The PDK used here is ASAP7 with modified .lib files: the timing, capacitance and power values were changed, while the .lef, .gds and wire RC files are unchanged. All results below are for the modified .lib, and differ from what the original PDK gives.

==> config.mk <==
export PLATFORM = asap7
export DESIGN_NAME = alu_arbiter
export DESIGN_NICKNAME = d
export VERILOG_FILES = /design/src/rtl/alu_arbiter.sv
export SDC_FILE = /design/constraint.sdc
export NUM_CORES = 1
export LEC_CHECK = 0
export BC_NLDM_LIB_FILES = /design/modified/asap7sc7p5t_AO_RVT_FF_nldm_211120.lib /design/modified/asap7sc7p5t_INVBUF_RVT_FF_nldm_220122.lib /design/modified/asap7sc7p5t_OA_RVT_FF_nldm_211120.lib /design/modified/asap7sc7p5t_SIMPLE_RVT_FF_nldm_211120.lib /design/modified/asap7sc7p5t_SEQ_RVT_FF_nldm_220123.lib
export BUFFER_PORTS_ARGS = -buffer_cell BUFx2_ASAP7_75t_R
export CORE_MARGIN = 3
export CORE_UTILIZATION = 36
export CORNER = BC
export CTS_BUF_LIST = BUFx8_ASAP7_75t_R
export CTS_CLUSTER_DIAMETER = 10
export DETAILED_ROUTE_END_ITERATION = 6
export MAX_ROUTING_LAYER = M5
export PLACE_DENSITY = 0.95
export SLEW_MARGIN = 25
export SYNTH_ARGS = -nofsm -noshare
export SYNTH_HDL_FRONTEND = slang
export SYNTH_SLANG_ARGS = --single-unit
==> constraint.sdc <==
# times in ps, capacitances in fF
create_clock -name clk -period 520 [get_ports clk]
set_input_delay 104 -clock clk [delete_from_list [all_inputs] [get_ports clk]]
set_output_delay 104 -clock clk [all_outputs]
set_load 2 [all_outputs]
==> src/rtl/alu_arbiter.sv <==
// alu_arbiter: round-robin arbiter sharing one combinational integer ALU among
// NUM_REQ requesters, with a one-entry registered response buffer.
//
// Ports:
//   clk, rst                 clock, synchronous active-high reset
//   req_valid / req_ready    per-requester handshake (ready is one-hot or zero)
//   req_pc/imm/rs1_val/rs2_val, req_alu_control, req_tag
//                            per-requester operands, opcode and opaque tag
//   alu_pc/imm/rs1_val/rs2_val, alu_control
//                            winner's operands driven to the external ALU
//   alu_rd_write_control, alu_rd_write_val
//                            ALU result, captured on accept
//   rsp_valid / rsp_ready    response handshake
//   rsp_id, rsp_tag, rsp_wr_en, rsp_data
//                            owner, tag and captured ALU result

// Per-requester slice: flags a request that sits at or above the round-robin
// pointer, i.e. in the first half of the wrapped scan.
module alu_arbiter_lane #(
    parameter int ID_W = 1,
    parameter int LANE = 0
) (
    input  logic            valid,
    input  logic [ID_W-1:0] rr_ptr,
    output logic            hi_req
);
    localparam logic [ID_W-1:0] IDX = ID_W'(LANE);

    assign hi_req = valid && (IDX >= rr_ptr);
endmodule

module alu_arbiter #(
    parameter int NUM_REQ = 2,
    parameter int TAG_W   = 4,
    parameter int ID_W    = $clog2(NUM_REQ)
) (
    input  logic                          clk,
    input  logic                          rst,
    input  logic [NUM_REQ-1:0]            req_valid,
    output logic [NUM_REQ-1:0]            req_ready,
    input  logic [NUM_REQ-1:0][31:0]      req_pc,
    input  logic [NUM_REQ-1:0][31:0]      req_imm,
    input  logic [NUM_REQ-1:0][31:0]      req_rs1_val,
    input  logic [NUM_REQ-1:0][31:0]      req_rs2_val,
    input  logic [NUM_REQ-1:0][4:0]       req_alu_control,
    input  logic [NUM_REQ-1:0][TAG_W-1:0] req_tag,
    output logic [31:0]                   alu_pc,
    output logic [31:0]                   alu_imm,
    output logic [31:0]                   alu_rs1_val,
    output logic [31:0]                   alu_rs2_val,
    output logic [4:0]                    alu_control,
    input  logic                          alu_rd_write_control,
    input  logic [31:0]                   alu_rd_write_val,
    output logic                          rsp_valid,
    input  logic                          rsp_ready,
    output logic [ID_W-1:0]               rsp_id,
    output logic [TAG_W-1:0]              rsp_tag,
    output logic                          rsp_wr_en,
    output logic [31:0]                   rsp_data
);
    logic [ID_W-1:0]    rr_ptr;
    logic [NUM_REQ-1:0] hi_req;
    logic               can_accept;
    logic               win_found;
    logic [ID_W-1:0]    win_idx;
    logic               grant;
    logic [ID_W-1:0]    rr_next;

    genvar g;
    generate
        for (g = 0; g < NUM_REQ; g++) begin : g_lane
            alu_arbiter_lane #(.ID_W(ID_W), .LANE(g)) u_lane (
                .valid  (req_valid[g]),
                .rr_ptr (rr_ptr),
                .hi_req (hi_req[g])
            );
        end
    endgenerate

    // The response slot frees up either when empty or when it drains this cycle.
    assign can_accept = !rsp_valid || rsp_ready;

    // Wrapped scan: the lowest index at/above rr_ptr wins; failing that, the
    // lowest valid index overall (which is the wrap-around part of the scan).
    always_comb begin
        win_found = 1'b0;
        win_idx   = '0;
        for (int i = NUM_REQ - 1; i >= 0; i--) begin
            if (req_valid[i]) begin
                win_found = 1'b1;
                win_idx   = ID_W'(i);
            end
        end
        for (int i = NUM_REQ - 1; i >= 0; i--) begin
            if (hi_req[i]) begin
                win_idx = ID_W'(i);
            end
        end
    end

    // No grant while reset is held so nothing is accepted in the reset cycle.
    assign grant     = win_found && can_accept && !rst;
    assign req_ready = grant ? (NUM_REQ'(1) << win_idx) : '0;
    assign rr_next   = (win_idx == ID_W'(NUM_REQ - 1)) ? '0 : win_idx + ID_W'(1);

    always_comb begin
        alu_pc      = '0;
        alu_imm     = '0;
        alu_rs1_val = '0;
        alu_rs2_val = '0;
        alu_control = 5'd0;
        if (grant) begin
            alu_pc      = req_pc[win_idx];
            alu_imm     = req_imm[win_idx];
            alu_rs1_val = req_rs1_val[win_idx];
            alu_rs2_val = req_rs2_val[win_idx];
            alu_control = req_alu_control[win_idx];
        end
    end

    always_ff @(posedge clk) begin
        if (rst) begin
            rsp_valid <= 1'b0;
            rsp_wr_en <= 1'b0;
            rsp_data  <= '0;
            rsp_id    <= '0;
            rsp_tag   <= '0;
            rr_ptr    <= '0;
        end else if (grant) begin
            rsp_valid <= 1'b1;
            rsp_wr_en <= alu_rd_write_control;
            rsp_data  <= alu_rd_write_val;
            rsp_id    <= win_idx;
            rsp_tag   <= req_tag[win_idx];
            rr_ptr    <= rr_next;
        end else if (rsp_ready) begin
            // Drain only: data fields keep their last value.
            rsp_valid <= 1'b0;
        end
    end
endmodule

==> asap7_excerpts/config.mk <==
# Some lines of asap7/config.mk
# A value set with ?= is a default, which the design's own settings replace.
export DONT_USE_CELLS          = *x1p*_ASAP7* *xp*_ASAP7*
export DONT_USE_CELLS          += SDF* ICG*
export IO_PLACER_H             ?= M4
export IO_PLACER_V             ?= M5
export PLACE_DENSITY ?= 0.60
export MIN_ROUTING_LAYER       ?= M2
export MIN_CLK_ROUTING_LAYER   ?= M4
export MAX_ROUTING_LAYER       ?= M7
==> asap7_excerpts/tech.lef <==
# Some lines of asap7/lef/asap7_tech_1x_201209.lef
LAYER M1
  TYPE ROUTING ;
  DIRECTION VERTICAL ;
  PITCH 0.036 ;
  WIDTH 0.018 ;
END M1
LAYER M2
  TYPE ROUTING ;
  DIRECTION HORIZONTAL ;
  WIDTH 0.018 ;
  PITCH 0.045 0.036 ;
END M2
LAYER M3
  TYPE ROUTING ;
  DIRECTION VERTICAL ;
  PITCH 0.036 ;
  WIDTH 0.018 ;
END M3
LAYER M4
  TYPE ROUTING ;
  DIRECTION HORIZONTAL ;
  PITCH 0.048 ;
  WIDTH 0.024 ;
END M4
LAYER M5
  TYPE ROUTING ;
  DIRECTION VERTICAL ;
  PITCH 0.048 ;
  WIDTH 0.024 ;
END M5
LAYER M6
  TYPE ROUTING ;
  DIRECTION HORIZONTAL ;
  PITCH 0.064 ;
  WIDTH 0.032 ;
END M6
LAYER M7
  TYPE ROUTING ;
  DIRECTION VERTICAL ;
  PITCH 0.064 ;
  WIDTH 0.032 ;
  TYPE ROUTING ;
  DIRECTION VERTICAL ;
END M7
# Some lines of asap7/lef/asap7sc7p5t_28_R_1x_220121a.lef
SITE asap7sc7p5t
  CLASS CORE ;
  SIZE 0.054 BY 0.270 ;
END asap7sc7p5t
==> asap7_excerpts/setRC.tcl <==
# Some lines of asap7/setRC.tcl
# kohm/um and fF/um, for estimates until the routed wires are extracted.
set_layer_rc -layer M2 -resistance 4.62311E-02 -capacitance 1.84542E-01
set_layer_rc -layer M3 -resistance 3.63251E-02 -capacitance 1.53955E-01
set_layer_rc -layer M4 -resistance 2.03083E-02 -capacitance 1.89434E-01
set_layer_rc -layer M5 -resistance 1.93005E-02 -capacitance 1.71593E-01
set_layer_rc -layer M6 -resistance 1.18619E-02 -capacitance 1.76146E-01
set_layer_rc -layer M7 -resistance 1.25311E-02 -capacitance 1.47030E-01
set_wire_rc -signal -resistance 3.23151E-02 -capacitance 1.73323E-01
set_wire_rc -clock -resistance 5.13971E-02 -capacitance 1.44549E-01
==> asap7_excerpts/modified/cells.lib <==
/* modified .lib: these are not the original PDK's values */
/* Excerpt of the modified library that the flow read. It holds, for a selection of cell families,
   the type with the most total area after synthesis of run 1. It also covers part of the worst
   setup path after layout of run 1. Delay tables are given for some arcs of that path, cut to the
   rows and columns near its slews and loads. Where several tables fit an arc's edges, the slowest
   sets its delay; tables that set no delay on this path are left out. The other tables are samples,
   cut to their first index points. All files have the units and conditions of the first. Other
   cells, attributes and tables are omitted. */
/* /design/modified/asap7sc7p5t_AO_RVT_FF_nldm_211120.lib (modified) */
library (asap7sc7p5t_AO_RVT_FF_nldm_211120) {
  delay_model : table_lookup;
  capacitive_load_unit (1,ff);
  leakage_power_unit : "1pW";
  time_unit : "1ps";
  voltage_unit : "1V";
  input_threshold_pct_fall : 50;
  input_threshold_pct_rise : 50;
  nom_voltage : 0.77;
  output_threshold_pct_fall : 50;
  output_threshold_pct_rise : 50;
  slew_lower_threshold_pct_fall : 10;
  slew_lower_threshold_pct_rise : 10;
  slew_upper_threshold_pct_fall : 90;
  slew_upper_threshold_pct_rise : 90;
  lu_table_template (delay_template_7x7_x1) {
    variable_1 : input_net_transition;
    variable_2 : total_output_net_capacitance;
  }
  power_lut_template (power_template_7x7_x1) {
    variable_1 : input_transition_time;
    variable_2 : total_output_net_capacitance;
  }
  cell (AO32x1_ASAP7_75t_R) {
    area : 0.11664;
    leakage_power () {
      value : 61.5975;
    }
    pin (Y) {
      direction : output;
      function : "(A1 * A2 * A3) + (B1 * B2)";
      max_capacitance : 46.08;
      timing () {
        related_pin : "A2";
        timing_sense : positive_unate;
        timing_type : combinational;
        when : "(A1 * A3 * B1 * !B2)";
        cell_fall (delay_template_7x7_x1) {
          index_1 ("80, 160");
          index_2 ("0.72, 1.44");
          values ( \
            "23.306, 25.1142", \
            "29.7082, 31.6635" \
          );
        }
      }
      internal_power () {
        related_pin : "B2";
        when : "(!A1 * !A2 * !A3 * B1)";
        rise_power (power_template_7x7_x1) {
          index_1 ("5, 10");
          index_2 ("0.72, 1.44");
          values ( \
            "0.101499, 0.105192", \
            "0.0986107, 0.102045" \
          );
        }
      }
    }
    pin (A1) {
      direction : input;
      capacitance : 0.706035;
      rise_capacitance : 0.699812;
      fall_capacitance : 0.706035;
    }
    pin (A2) {
      direction : input;
      capacitance : 0.596566;
      rise_capacitance : 0.596566;
      fall_capacitance : 0.592313;
    }
    pin (A3) {
      direction : input;
      capacitance : 0.657159;
      rise_capacitance : 0.657159;
      fall_capacitance : 0.652567;
    }
    pin (B1) {
      direction : input;
      capacitance : 0.617104;
      rise_capacitance : 0.616152;
      fall_capacitance : 0.617104;
    }
    pin (B2) {
      direction : input;
      capacitance : 0.562723;
      rise_capacitance : 0.562723;
      fall_capacitance : 0.556203;
    }
  }
}
/* /design/modified/asap7sc7p5t_INVBUF_RVT_FF_nldm_220122.lib (modified) */
library (asap7sc7p5t_INVBUF_RVT_FF_nldm_211120) {
  lu_table_template (delay_template_7x7_x1) {
    variable_1 : input_net_transition;
    variable_2 : total_output_net_capacitance;
  }
  power_lut_template (power_template_7x7_x1) {
    variable_1 : input_transition_time;
    variable_2 : total_output_net_capacitance;
  }
  cell (BUFx2_ASAP7_75t_R) {
    area : 0.0729;
    leakage_power () {
      value : 46.0987;
    }
    pin (Y) {
      direction : output;
      function : "A";
      max_capacitance : 92.16;
      timing () {
        related_pin : "A";
        timing_sense : positive_unate;
        timing_type : combinational;
        cell_fall (delay_template_7x7_x1) {
          index_1 ("5, 10");
          index_2 ("1.44, 2.88, 5.76");
          values ( \
            "12.8593, 14.9813, 18.6442", \
            "14.4317, 16.5553, 20.19" \
          );
        }
      }
      internal_power () {
        related_pin : "A";
        rise_power (power_template_7x7_x1) {
          index_1 ("5, 10");
          index_2 ("1.44, 2.88, 5.76");
          values ( \
            "0.189258, 0.197895, 0.207062", \
            "0.183593, 0.191113, 0.19984" \
          );
        }
      }
    }
    pin (A) {
      direction : input;
      capacitance : 0.600124;
      rise_capacitance : 0.600124;
      fall_capacitance : 0.599774;
    }
  }
  cell (BUFx3_ASAP7_75t_R) {
    area : 0.08748;
    pin (Y) {
      direction : output;
      function : "A";
      max_capacitance : 92.16;
      timing () {
        related_pin : "A";
        timing_sense : positive_unate;
        timing_type : combinational;
        cell_fall (delay_template_7x7_x1) {
          index_1 ("80, 160");
          index_2 ("23.04, 46.08, 92.16");
          values ( \
            "45.1326, 62.3516, 96.4781", \
            "54.4285, 71.5292, 105.709" \
          );
        }
      }
    }
    pin (A) {
      direction : input;
      capacitance : 0.721254;
      rise_capacitance : 0.721101;
      fall_capacitance : 0.721254;
    }
  }
  cell (INVx1_ASAP7_75t_R) {
    area : 0.04374;
    leakage_power () {
      value : 22.8313;
    }
    pin (Y) {
      direction : output;
      function : "!A";
      max_capacitance : 46.08;
      timing () {
        related_pin : "A";
        timing_sense : negative_unate;
        timing_type : combinational;
        cell_rise (delay_template_7x7_x1) {
          index_1 ("5, 10, 20");
          index_2 ("0.72, 1.44, 2.88");
          values ( \
            "4.94214, 6.82132, 10.5011", \
            "6.34855, 8.42151, 12.0847", \
            "8.33889, 11.0924, 15.4313" \
          );
        }
      }
    }
    pin (A) {
      direction : input;
      capacitance : 0.74525;
      rise_capacitance : 0.745209;
      fall_capacitance : 0.74525;
    }
  }
}
/* /design/modified/asap7sc7p5t_OA_RVT_FF_nldm_211120.lib (modified) */
library (asap7sc7p5t_OA_RVT_FF_nldm_211120) {
  lu_table_template (delay_template_7x7_x1) {
    variable_1 : input_net_transition;
    variable_2 : total_output_net_capacitance;
  }
  cell (OA21x2_ASAP7_75t_R) {
    area : 0.10206;
    leakage_power () {
      value : 59.1965;
    }
    pin (Y) {
      direction : output;
      function : "(A1 * B) + (A2 * B)";
      max_capacitance : 92.16;
      timing () {
        related_pin : "A1";
        timing_sense : positive_unate;
        timing_type : combinational;
        cell_rise (delay_template_7x7_x1) {
          index_1 ("5, 10, 20");
          index_2 ("1.44, 2.88, 5.76");
          values ( \
            "17.0425, 19.8, 24.5232", \
            "18.635, 21.3931, 26.1127", \
            "21.6881, 24.4178, 29.1278" \
          );
        }
      }
    }
    pin (A1) {
      direction : input;
      capacitance : 0.593623;
      rise_capacitance : 0.585715;
      fall_capacitance : 0.593623;
    }
    pin (A2) {
      direction : input;
      capacitance : 0.62255;
      rise_capacitance : 0.62255;
      fall_capacitance : 0.622484;
    }
    pin (B) {
      direction : input;
      capacitance : 0.610868;
      rise_capacitance : 0.610868;
      fall_capacitance : 0.604082;
    }
  }
}
/* /design/modified/asap7sc7p5t_SIMPLE_RVT_FF_nldm_211120.lib (modified) */
library (asap7sc7p5t_SIMPLE_RVT_FF_nldm_250407) {
  lu_table_template (delay_template_7x7) {
    variable_1 : input_net_transition;
    variable_2 : total_output_net_capacitance;
  }
  cell (AND2x4_ASAP7_75t_R) {
    area : 0.1458;
    pin (Y) {
      direction : output;
      function : "(A * B)";
      max_capacitance : 184.32;
      timing () {
        related_pin : "B";
        timing_sense : positive_unate;
        timing_type : combinational;
        cell_fall (delay_template_7x7) {
          index_1 ("10, 20");
          index_2 ("23.04, 46.08, 92.16");
          values ( \
            "19.0781, 28.28, 46.558", \
            "21.2197, 30.4147, 48.6921" \
          );
        }
      }
    }
    pin (A) {
      direction : input;
      capacitance : 1.50063;
      rise_capacitance : 1.50063;
      fall_capacitance : 1.47055;
    }
    pin (B) {
      direction : input;
      capacitance : 1.44611;
      rise_capacitance : 1.44354;
      fall_capacitance : 1.44611;
    }
  }
  cell (AND3x1_ASAP7_75t_R) {
    area : 0.08748;
    cell_leakage_power : 43.848;
    leakage_power () {
      value : 43.848;
    }
    pin (Y) {
      direction : output;
      function : "(A * B * C)";
      max_capacitance : 46.08;
    }
    pin (A) {
      direction : input;
      capacitance : 0.868918;
      rise_capacitance : 0.867721;
      fall_capacitance : 0.868918;
    }
    pin (B) {
      direction : input;
      capacitance : 0.814555;
      rise_capacitance : 0.814555;
      fall_capacitance : 0.799697;
    }
    pin (C) {
      direction : input;
      capacitance : 0.858405;
      rise_capacitance : 0.858405;
      fall_capacitance : 0.842526;
    }
  }
  cell (NOR2x1_ASAP7_75t_R) {
    area : 0.08748;
    cell_leakage_power : 23.8539;
    leakage_power () {
      value : 23.8539;
    }
    pin (Y) {
      direction : output;
      function : "(!A * !B)";
      max_capacitance : 46.08;
      timing () {
        related_pin : "A";
        timing_sense : negative_unate;
        timing_type : combinational;
        cell_rise (delay_template_7x7) {
          index_1 ("5, 10, 20");
          index_2 ("0.72, 1.44");
          values ( \
            "5.14832, 6.5817", \
            "6.07307, 7.5522", \
            "7.26445, 9.02797" \
          );
        }
      }
    }
    pin (A) {
      direction : input;
      capacitance : 1.547;
      rise_capacitance : 1.4949;
      fall_capacitance : 1.547;
    }
    pin (B) {
      direction : input;
      capacitance : 1.56795;
      rise_capacitance : 1.56795;
      fall_capacitance : 1.56517;
    }
  }
  cell (OR2x2_ASAP7_75t_R) {
    area : 0.08748;
    cell_leakage_power : 111.071;
    leakage_power () {
      value : 111.071;
    }
    pin (Y) {
      direction : output;
      function : "(A) + (B)";
      max_capacitance : 92.16;
      timing () {
        related_pin : "B";
        timing_sense : positive_unate;
        timing_type : combinational;
        cell_fall (delay_template_7x7) {
          index_1 ("5, 10, 20");
          index_2 ("2.88, 5.76, 11.52");
          values ( \
            "16.0582, 19.5857, 25.7916", \
            "17.3439, 20.8695, 27.0771", \
            "19.9372, 23.4709, 29.691" \
          );
        }
      }
    }
    pin (A) {
      direction : input;
      capacitance : 0.798025;
      rise_capacitance : 0.7805;
      fall_capacitance : 0.798025;
    }
    pin (B) {
      direction : input;
      capacitance : 0.795138;
      rise_capacitance : 0.795138;
      fall_capacitance : 0.794345;
    }
  }
}
/* /design/modified/asap7sc7p5t_SEQ_RVT_FF_nldm_220123.lib (modified) */
library (asap7sc7p5t_SEQ_RVT_FF_nldm_220123) {
  lu_table_template (delay_template_7x7) {
    variable_1 : input_net_transition;
    variable_2 : total_output_net_capacitance;
  }
  power_lut_template (passive_power_template_7x1) {
    variable_1 : input_transition_time;
  }
  cell (DFFHQNx1_ASAP7_75t_R) {
    area : 0.2916;
    leakage_power () {
      value : 72.335;
    }
    pin (QN) {
      direction : output;
      function : "IQN";
      max_capacitance : 46.08;
      timing () {
        related_pin : "CLK";
        timing_sense : non_unate;
        timing_type : rising_edge;
        cell_rise (delay_template_7x7) {
          index_1 ("5, 10");
          index_2 ("0.72, 1.44");
          values ( \
            "25.3162, 27.8147", \
            "26.4959, 28.9645" \
          );
        }
      }
    }
    pin (CLK) {
      direction : input;
      capacitance : 0.495909;
      rise_capacitance : 0.491577;
      fall_capacitance : 0.495909;
      internal_power () {
        when : "(!D * !QN)";
        fall_power (passive_power_template_7x1) {
          index_1 ("5, 10, 20");
          values ( \
            "0.430663, 0.427187, 0.424093" \
          );
        }
      }
    }
    pin (D) {
      direction : input;
      capacitance : 0.590282;
      rise_capacitance : 0.590282;
      fall_capacitance : 0.588293;
    }
    ff (IQN,IQNN) {
      clocked_on : "CLK";
      next_state : "!D";
    }
  }
}
Results with the modified .lib:
After elaboration in Yosys (flattened, before gate mapping):

Index checks and enable logic that the tools add are counted.

* input bits: 312
* register bits: 40

* magnitude comparators: 2
* reductions and logical operators: 7
* add/subtract/negate cells: 1
* multiplexer cells: 26
* shifts and indexed selects: 1

Operators with widths (number)
* 2-to-1 mux 32 bit: 12
* 2-to-1 mux 5 bit: 3
* 2-to-1 mux 1 bit: 8
* 2-to-1 mux 4 bit: 2
* logical AND 1 bit: 3
* logical NOT 1 bit: 2
* less-than comparator 1 x 2 -> 1 bit, second input constant: 1
* 2-to-1 mux 2 bit: 1
* nonzero test 2 bit: 1
* << shifter 1 x 1 -> 2 bit, first input constant: 1
* adder 1 bit, second input constant: 1
* greater-or-equal comparator 1 bit, first input constant: 1
* logical OR 1 bit: 1

Logic depth before layout (Yosys ltp):

Gate-level depths: netlist of run 1.

* depth after elaboration: 7
* depth in mapped cells: 8

Cells and area by module:

Synthesis of run 1 repeated with hierarchy kept, for this count alone.

* cell total of the unflattened synthesis: 672
* area, all modules: 69.736 sq um

By module, submodules not included
* alu_arbiter: instances 1, cells each 669, area an instance 69.459 sq um, sequential area each 11.664 sq um
* alu_arbiter_lane at g_lane[0].u_lane: instances 1, cells each 2, area an instance 0.204 sq um, sequential area each 0.000 sq um
* alu_arbiter_lane at g_lane[1].u_lane: instances 1, cells each 1, area an instance 0.073 sq um, sequential area each 0.000 sq um

Worst setup path after synthesis of run 1:

No wires, ideal clock.

* path kind: input to output
* start point: input rst
* end point: output alu_imm[0]
* path buffers: 4
* arrival: 223.2 ps
* cell stages on the path: 8
* path slack: 192.8 ps
* path through: BUFx6f > INVx2 > AND2x4 > OA211x2 > BUFx6f > BUFx12f > BUFx6f > AO32x1

* cells in the longest elaborated chain, start to end: 3

RTL lines
* start: declaration: RTL line 38 `input logic rst,`
* logical NOT 1 bit: RTL line 102 `assign grant = win_found && can_accept && !rst;`
* logical AND 1 bit: RTL line 102
* 2-to-1 mux 32 bit: RTL line 112 `if (grant) begin`
* end: declaration: RTL line 48 `output logic [31:0] alu_imm,`

No other way between the ends.

Worst setup path after layout of run 1:

* start point: input rsp_ready
* end point: output alu_pc[18]

* cells in the longest elaborated chain, start to end: 4

RTL lines
* start: declaration: RTL line 55 `input logic rsp_ready,`
* logical OR 1 bit: RTL line 81 `assign can_accept = !rsp_valid || rsp_ready;`
* logical AND 1 bit (2 in series): RTL line 102
* 2-to-1 mux 32 bit: RTL line 112
* end: declaration: RTL line 47 `output logic [31:0] alu_pc,`

No other way between the ends.

Use of the excerpt's cells after synthesis of run 1:

Cells by type
* AO32x1: number 133, total area 15.513 sq um
* DFFHQNx1: number 40, total area 11.664 sq um
* BUFx2: number 48, total area 3.499 sq um
* AND3x1: number 37, total area 3.237 sq um
* INVx1: number 40, total area 1.750 sq um
* OA21x2: number 5, total area 0.510 sq um
* NOR2x1: number 3, total area 0.262 sq um
* AND2x4: number 1, total area 0.146 sq um
* BUFx3: number 1, total area 0.087 sq um
* OR2x2: number 1, total area 0.087 sq um
* other types (9): number 57, total area 5.774 sq um
* total: number 366, total area 42.530 sq um

Slew, load and delay along the final worst setup path of run 1:

With extracted wires. A load is pins plus wire; the timer also models wire resistance, so a delay can differ from the table's value at that load.

* path kind: input to output
* input arrival: 104.0 ps

Arc by arc
* BUFx2: arc A -> Y, transitions fall -> fall, wire delay to the input 0.1 ps, input transition 0.4 ps, fanout 2, load capacitance 2.52 fF, arc delay 13.0 ps, output arrival 117.1 ps
* OR2x2: arc B -> Y, transitions fall -> fall, wire delay to the input 0.1 ps, input transition 9.3 ps, fanout 2, load capacitance 3.23 fF, arc delay 17.5 ps, output arrival 134.7 ps
* AND2x4: arc B -> Y, transitions fall -> fall, wire delay to the input 0.2 ps, input transition 11.1 ps, fanout 68, load capacitance 49.78 fF, arc delay 15.3 ps, output arrival 150.3 ps
* BUFx3: arc A -> Y, transitions fall -> fall, wire delay to the input 36.9 ps, input transition 118.6 ps, fanout 69, load capacitance 51.13 fF, arc delay 58.5 ps, output arrival 245.7 ps
* AO32x1: arc A2 -> Y, transitions fall -> fall, wire delay to the input 24.3 ps, input transition 119.7 ps, fanout 1, load capacitance 0.70 fF, arc delay 26.4 ps, output arrival 296.4 ps
* BUFx2: arc A -> Y, transitions fall -> fall, wire delay to the input 0.1 ps, input transition 7.0 ps, fanout 1, load capacitance 2.97 fF, arc delay 15.5 ps, output arrival 311.9 ps

* arrival: 312.5 ps
* required time: 416.0 ps
* path slack: 103.5 ps

Results with the modified .lib:
==> impl_metrics.json, run 1 <==
{
  "status": "finished, final reports clean",
  "grt_overflow_total": 0,
  "htreeDepth": 2,
  "post-route-min-period_ps": 416,
  "synthToLayoutAreaGrowth_pct": 82.0,
  "r2r_cells": 4,
  "yosysTopAreaCell": "AO32x1",
  "max_slew_margin_pct": 29.5,
  "m4_length_um": 831,
  "holdCritPathClass": "register to register",
  "cts_resized": 0,
  "ys.warnings.count": 1,
  "min_to": "rsp_id$_SDFFE_PP0P_",
  "firstDrtPassIters": 4,
  "syn_inst": 366,
  "path_common_cell": "BUFx2",
  "cts_buffer_depth": 2,
  "drive_gt1_share_pct": 63.3,
  "slowest_delay_ps": 59,
  "final_common_cell": "BUFx2",
  "cts_tree": "done",
  "hold_viol": 0,
  "max_freq_ghz": 2.40,
  "synth_top_area_share_pct": 36.5,
  "fp.dieH_um": 16.9,
  "fin_util_pct": 68.1,
  "grt_pass1_wl_mm": 4.67,
  "cts_setup_buffers": 0,
  "crit_path_end_kind": "primary output",
  "synthesis.nets": 678,
  "critPathMaxFanout": 69,
  "grt_pass1_vias": 6062,
  "ys_seq_area_share_pct": 27.4,
  "finalSetupViolCount": 0,
  "crit_chain": "BUFx2 -> OR2x2 -> AND2x4 -> BUFx3 -> AO32x1 -> BUFx2",
  "grt_use_total_pct": 18.3,
  "core_um2": 114,
  "synthDistinctLibCells": 19,
  "dr_wl_m3_mm": 1.35,
  "n_fill_cell": 574,
  "rows": 39,
  "synth_area_leaders": "AO32x1 36%, DFFHQNx1 27%, AO21x1 8.4%",
  "cap_violations": 0,
  "post-dp-hpwl_mm": 3.18,
  "min_from": "rsp_id$_SDFFE_PP0P_",
  "cts_sinks": 40,
  "setup_tns_ps": 0,
  "synth-seq-cells": 40,
  "worstMarginPinSlew_ps": 226,
  "via_per_inst": 7.85,
  "critical_path_class": "input pin to primary output",
  "wl_mm": 3.62,
  "cp.arrival_ps": 312,
  "antenna_cells": 0,
  "root_buffer": "BUFx8",
  "drc": 0,
  "leakagePower_nw": 27.1,
  "fin_area_um2": 77.4,
  "num_vias": 6965,
  "ioPinCount": 486,
  "clk_pin_slew_worst_paths_ps": 11,
  "min_period_over_period_pct": 80.1,
  "start_util_pct": 37.4,
  "fp.dieW_um": 16.9,
  "layout_common_cells": "485 x BUFx2, 133 x AO32x1, 41 x AO21x1, 40 x INVx1, 40 x DFFHQNx1",
  "wl_m2_um": 863,
  "gp_congestion": 0.650,
  "slew_viol_final": 0,
  "irDropWorstVdd_mv": 1.82,
  "cts_hold_buffers": 0,
  "clock_latency_ps": 34,
  "ant_nets": 0,
  "timing.rr.end": "rsp_data[7]$_SDFFE_PP0P_",
  "r2r_slack_ps": 333,
  "drt-initial-drc-count": 377,
  "cellPowerDensity_nw_per_um2": 4600,
  "whs_path_depth": 1,
  "grt_max_degree": 70,
  "portBuffers": 485,
  "final_nets": 1121,
  "wl_per_cell_um": 4.08,
  "placed_cell_area_um2": 76.2,
  "r2r-start": "rsp_valid$_SDFFE_PP0P_",
  "rsz0062_at_grt": "false",
  "cts_buffers": 5,
  "start_kind": "input pin",
  "required_ps": 416,
  "syn_area_um2": 42.5,
  "fin_worst_skew_ps": 1.40,
  "avgSynthCellArea_um2": 0.116,
  "die_area_um2": 285,
  "crit_slowest_cell": "BUFx3"
}
## synth_stat cells
library cell / number
OA211x2: 1
DFFHQNx1: 40
AO32x1: 133
BUFx6f: 7
INVx2: 1
OR2x2: 1
AND2x2: 2
OA21x2: 5
BUFx2: 48
BUFx12f: 1
NOR2x1: 3
AO21x1: 41
OR3x1: 1
AND2x4: 1
AND3x1: 37
AOI211x1: 2
INVx1: 40
AOI21x1: 1
BUFx3: 1
## kinds of logic (layout without fill, tap and decap cells)
family / Yosys count / count (layout) / share of synthesized area [%]
simple gates: 45 / 45 / 9.39
buf+inv: 98 / 541 / 15.7
compound gates: 183 / 183 / 47.5
flops: 40 / 40 / 27.4
## critical path, delay by kind of cell
kind / cells / cell delay (ps)
compound gates: 1 / 26
buf+inv: 3 / 87
simple gates: 2 / 33
## through the flow
stage	hold WS, ps	cells	setup WS, ps	total power, W
floorplan	28.7	366	193	0.000179
global placement	29.8	880	129	0.000267
detailed placement	29.8	880	128	0.000269
CTS	30.1	887	127	0.000356
global route	31.0	887	115	0.000368
finish	30.1	887	104	0.000356
## flip-flops by register name, summed over array words and instances (netlist names)
| signal | flops |
|---|---|
| rsp_data | 32 |
| rsp_tag | 4 |
| rr_ptr | 1 |
| rsp_id | 1 |
| rsp_valid | 1 |
| rsp_wr_en | 1 |
## where the power goes
part / internal (W) / leakage (nW) / switching [W]
Clock: 0.0000510 / 0.565 / 0.0000375
Sequential: 0.0000764 / 3.08 / 0.00000370
Combinational: 0.0000837 / 23.4 / 0.000104
## cell type report
class	count	area, um2	area share (%)
clock buffer	7	1.22	1.58
inverter	41	1.81	2.34
multi-input combinational	228	24.2	31.3
sequential	40	11.7	15.1
tap	78	2.27	2.94
timing repair buffer	493	36.2	46.7
## per-layer routing
layer	global-route usage, %	part of all wire, %
M7	-	0
M4	14.2	23
M6	-	0
M5	12.1	16
M3	23.2	37
M2	21.4	24
## worst max path at each step
stage / startpoint / to / slack (ps) / depth (start not counted)
finish: rsp_ready / alu_pc[18] / 104 / 6
global route: rsp_ready / alu_pc[18] / 115 / 6
CTS: rsp_ready / alu_pc[10] / 127 / 7
detailed placement: rsp_ready / alu_pc[10] / 128 / 7
global placement: rsp_ready / alu_pc[10] / 129 / 7
floorplan: rst / alu_imm[0] / 193 / 8
No activity file was read; power rests on OpenSTA's default activity.
==> run 2: changes to the inputs <==
- CORE_UTILIZATION: 36 -> 30
- PLACE_DENSITY: 0.95 -> 0.86
- clock period: 520 -> 360 ps (I/O delays scaled with it)
Results with the modified .lib:
==> impl_metrics.json, run 2 (synthesis gave the netlist of run 1 again) <==
{
  "status": "finished, final reports clean",
  "max_slew_margin_pct": 60.3,
  "irDropWorstVdd_mv": 3.80,
  "critPathMaxFanout": 99,
  "largestRegisters": "rsp_data (32), rsp_tag (4)",
  "wl_mm": 3.71,
  "instances_no_fill": 901,
  "portBuffers": 485,
  "ioPinCount": 486,
  "cp_num_buf_inv": 4,
  "fp.dieW_um": 17.9,
  "slew_viol_final": 0,
  "fp.dieH_um": 17.9,
  "grt_pass1_wl_mm": 4.83,
  "final_common_cell": "BUFx2",
  "cts_buffers": 5,
  "gp_congestion": 0.776,
  "antenna_cells": 0,
  "power_w": 0.000503,
  "clk_pin_slew_worst_paths_ps": 11,
  "crit_path_end_kind": "primary output",
  "drive_gt1_share_pct": 63.3,
  "fin_ws_ps": 38.2,
  "path_common_cell": "BUFx2",
  "min_period_over_period_pct": 89.4,
  "finalSetupViolCount": 0,
  "root_buffer": "BUFx8",
  "rows": 43,
  "cts_setup_buffers": 0,
  "fin_worst_skew_ps": 0.856,
  "n_fill_cell": 791,
  "grt_overflow_total": 0,
  "die_area_um2": 321,
  "htreeDepth": 2,
  "cap_violations": 0,
  "cellPowerDensity_nw_per_um2": 6430,
  "worstMarginPinSlew_ps": 127,
  "cts_resized": 0,
  "layout_common_cells": "485 x BUFx2, 133 x AO32x1, 42 x INVx1, 41 x AO21x1, 40 x DFFHQNx1",
  "start_kind": "input pin",
  "grt_use_total_pct": 16.8,
  "post-dp-hpwl_mm": 3.27,
  "grt_max_degree": 136,
  "cts_hold_buffers": 0,
  "wl_per_cell_um": 4.12,
  "via_per_inst": 7.71,
  "fin_area_um2": 78.2,
  "crit_chain": "BUFx2 -> OR2x2 -> AND2x4 -> BUFx6f -> BUFx16f -> AO32x1 -> BUFx2",
  "holdCritPathClass": "register to register",
  "cts_sinks": 40,
  "drc": 0,
  "clock_latency_ps": 34,
  "rsz0062_at_grt": "false",
  "core_um2": 138,
  "num_vias": 6946,
  "dpl_worst_slack_ps": 47.8,
  "critPathTopFamily": "buffers and inverters",
  "setup_tns_ps": 0,
  "cts_buffer_depth": 2,
  "hold_viol": 0,
  "firstDrtPassIters": 4,
  "start_util_pct": 30.8,
  "synthToLayoutAreaGrowth_pct": 84.0,
  "max_freq_ghz": 3.11,
  "final_nets": 1126,
  "required_ps": 288,
  "crit_slowest_cell": "BUFx16f",
  "placedCellCount": 892,
  "drt-initial-drc-count": 332,
  "post-route-min-period_ps": 322,
  "grt_pass1_vias": 5965,
  "top_register": "rsp_data",
  "largest_register_ffs": 32,
  "leakagePower_nw": 27.4,
  "ant_nets": 0,
  "placed_cell_area_um2": 76.9,
  "slowest_delay_ps": 30,
  "cts_tree": "done",
  "cp.arrival_ps": 250,
  "critical_path_class": "input pin to primary output"
}
-- run 2: cell count changes in the layout (fill, tap and decap cells not counted) --
cell and delta:
INVx1 +2, INVx4 +1, BUFx8 -2, BUFx16f +1, BUFx3 +2, BUFx6f +2
-- run 2: cell type report --
cell class | count | area (um2) | share of cell area (%)
Clock inverter | 3 | 0.175 | 0.224
Multi-Input combinational cell | 228 | 24.2 | 31.0
Inverter | 41 | 1.81 | 2.31
Tap cell | 86 | 2.51 | 3.21
Clock buffer | 5 | 0.875 | 1.12
Sequential cell | 40 | 11.7 | 14.9
Timing Repair Buffer | 498 | 37.0 | 47.2
-- run 2: through the flow --
stage	hold WS [ps]	util [%]
final	30.3	56.7
after global routing	32.6	56.7
after floorplan	28.7	-
after detailed placement	30.3	55.7
after CTS	30.7	56.5
after global placement	30.0	55.7
-- run 2: path summary, 6_finish.rpt --
check                         start                         to  slack (ps)  cells past startpoint
min             rsp_id$_SDFFE_PP0P_        rsp_id$_SDFFE_PP0P_          30                      1
min reg2reg     rsp_id$_SDFFE_PP0P_        rsp_id$_SDFFE_PP0P_          30                      1
max reg2reg  rsp_valid$_SDFFE_PP0P_  rsp_data[24]$_SDFFE_PP0P_         180                      5
max                       rsp_ready                 alu_pc[26]          38                      7
-- run 2: power by group --
| part | internal (W) | leakage, nW | switching, W |
|---|---|---|---|
| Clock | 0.0000545 | 0.472 | 0.0000582 |
| Combinational | 0.000123 | 23.8 | 0.000151 |
| Sequential | 0.000110 | 3.08 | 0.00000529 |
-- run 2: per-layer routing --
metal  routed length [um]  up-vias  track usage (%)
M2                    919     3323             19.4
M3                   1420      938             21.9
M5                    513        0             9.65
M4                    855      300             13.8
M7                      0        -                -
M1                      -     2385                -
M6                      0        0                -
==> run 3: changes to the inputs <==
- CORE_ASPECT_RATIO: unset -> 1.2
Results with the modified .lib:
==> impl_metrics.json, run 3 (synthesis gave the netlist of run 1 again) <==
{
  "cts_buffer_depth": 2,
  "cp.arrival_ps": 245,
  "slowest_delay_ps": 35,
  "grt_use_total_pct": 15.8,
  "cts_hold_buffers": 0,
  "clock_latency_ps": 35,
  "cts_resized": 0,
  "wl_mm": 3.54,
  "instances_no_fill": 905,
  "timing.hold.ws_ps": 30.6,
  "placedCellCount": 898,
  "fp.dieH_um": 19.0,
  "ioPinCount": 486,
  "grt_pass1_wl_mm": 4.62,
  "seq_area_um2": 11.7,
  "drc": 0,
  "hold_viol": 0,
  "crit_path_end_kind": "primary output",
  "top_register": "rsp_data",
  "htreeDepth": 2,
  "grt_max_degree": 136,
  "cts_buffers": 5,
  "post-route-min-period_ps": 317,
  "irDropWorstVdd_mv": 1.90,
  "layout_common_cells": "485 x BUFx2, 133 x AO32x1, 41 x INVx1, 41 x AO21x1, 40 x DFFHQNx1",
  "grt_pass1_vias": 5933,
  "via_per_inst": 7.52,
  "cellPowerDensity_nw_per_um2": 6370,
  "largest_register_ffs": 32,
  "status": "finished, final reports clean",
  "placed_cell_area_um2": 77.0,
  "power_w": 0.000497,
  "gp_congestion": 0.617,
  "clk_pin_slew_worst_paths_ps": 11,
  "m4_length_um": 850,
  "wl_m2_um": 910,
  "final_common_cell": "BUFx2",
  "path_common_cell": "BUFx2",
  "critPathMaxFanout": 65,
  "leakagePower_nw": 27.2,
  "fin_worst_skew_ps": 1.68,
  "required_ps": 288,
  "fp.dieW_um": 16.9,
  "wl_per_cell_um": 3.91,
  "cap_violations": 0,
  "fin_area_um2": 78.0,
  "max_freq_ghz": 3.16,
  "final_nets": 1123,
  "min_period_over_period_pct": 88.0,
  "max_slew_margin_pct": 43.7,
  "largestRegisters": "rsp_data (32), rsp_tag (4)",
  "start_util_pct": 31.0,
  "slew_viol_final": 0,
  "drt-initial-drc-count": 419,
  "post-dp-hpwl_mm": 3.09,
  "grt_overflow_total": 0,
  "finalSetupViolCount": 0,
  "core_um2": 137,
  "critical_path_class": "input pin to primary output",
  "cts_setup_buffers": 0,
  "firstDrtPassIters": 5,
  "die_area_um2": 321,
  "synthToLayoutAreaGrowth_pct": 83.4,
  "dr_wl_m3_mm": 1.32,
  "start_kind": "input pin",
  "crit_slowest_cell": "OA211x2",
  "root_buffer": "BUFx8",
  "setup_tns_ps": 0,
  "rsz0062_at_grt": "false",
  "ant_nets": 0,
  "rows": 47,
  "holdCritPathClass": "register to register",
  "crit_chain": "BUFx2 -> OR2x2 -> AND2x4 -> OA211x2 -> BUFx6f -> AO32x1 -> BUFx2",
  "num_vias": 6808,
  "cts_sinks": 40,
  "cts_tree": "done",
  "multi_input_area_um2": 24.2,
  "drive_gt1_share_pct": 63.3,
  "worstMarginPinSlew_ps": 180,
  "n_fill_cell": 760,
  "portBuffers": 485,
  "r2r_slack_ps": 149,
  "antenna_cells": 0
}
[run 3: cell types whose count changed in the layout (fill, tap and decap cells not counted), sizes merged]
| cell | change |
|---|---|
| BUF | -3 |
| INV | -1 |
[run 3: stage by stage]
| stage | setup WS [ps] | util, % |
|---|---|---|
| floorplan | 96.8 | - |
| finish | 43.2 | 56.9 |
| global route | 46.3 | 56.9 |
| CTS | 59.9 | 56.9 |
| global placement | 59.6 | 56.2 |
| detailed placement | 59.8 | 56.2 |
[run 3: cell type report]
cell class	count	area share [%]
multi-input combinational	228	31.1
clock buffer	5	1.12
inverter	41	2.32
tap	94	3.51
clock inverter	2	0.131
sequential	40	15.0
timing repair buffer	495	46.9
[run 3: path summary, 6_finish.rpt]
path / start / to / depth (start not counted)
min: rsp_id$_SDFFE_PP0P_ / rsp_id$_SDFFE_PP0P_ / 1
min reg2reg: rsp_id$_SDFFE_PP0P_ / rsp_id$_SDFFE_PP0P_ / 1
max: rsp_ready / alu_imm[15] / 7
max reg2reg: rsp_valid$_SDFFE_PP0P_ / rsp_data[6]$_SDFFE_PP0P_ / 6
[run 3: worst max-delay path, delay by kind of cell]
family,cells,cell delay (ps)
buf+inv,3,51
compound gates,2,63
simple gates,2,27
[run 3: metal layers]
layer,track usage (%),share of wire (%)
M2,19.8,26
M3,19.9,37
M4,13.1,24
M5,8.58,13
M6,-,0
M7,-,0
[run 3: power by group]
| group | switching (W) | leakage [nW] | internal, W |
|---|---|---|---|
| clock | 0.0000554 | 0.438 | 0.0000537 |
| combinational | 0.000150 | 23.6 | 0.000122 |
| sequential | 0.00000538 | 3.08 | 0.000110 |
| total | 0.000211 | 27.2 | 0.000286 |
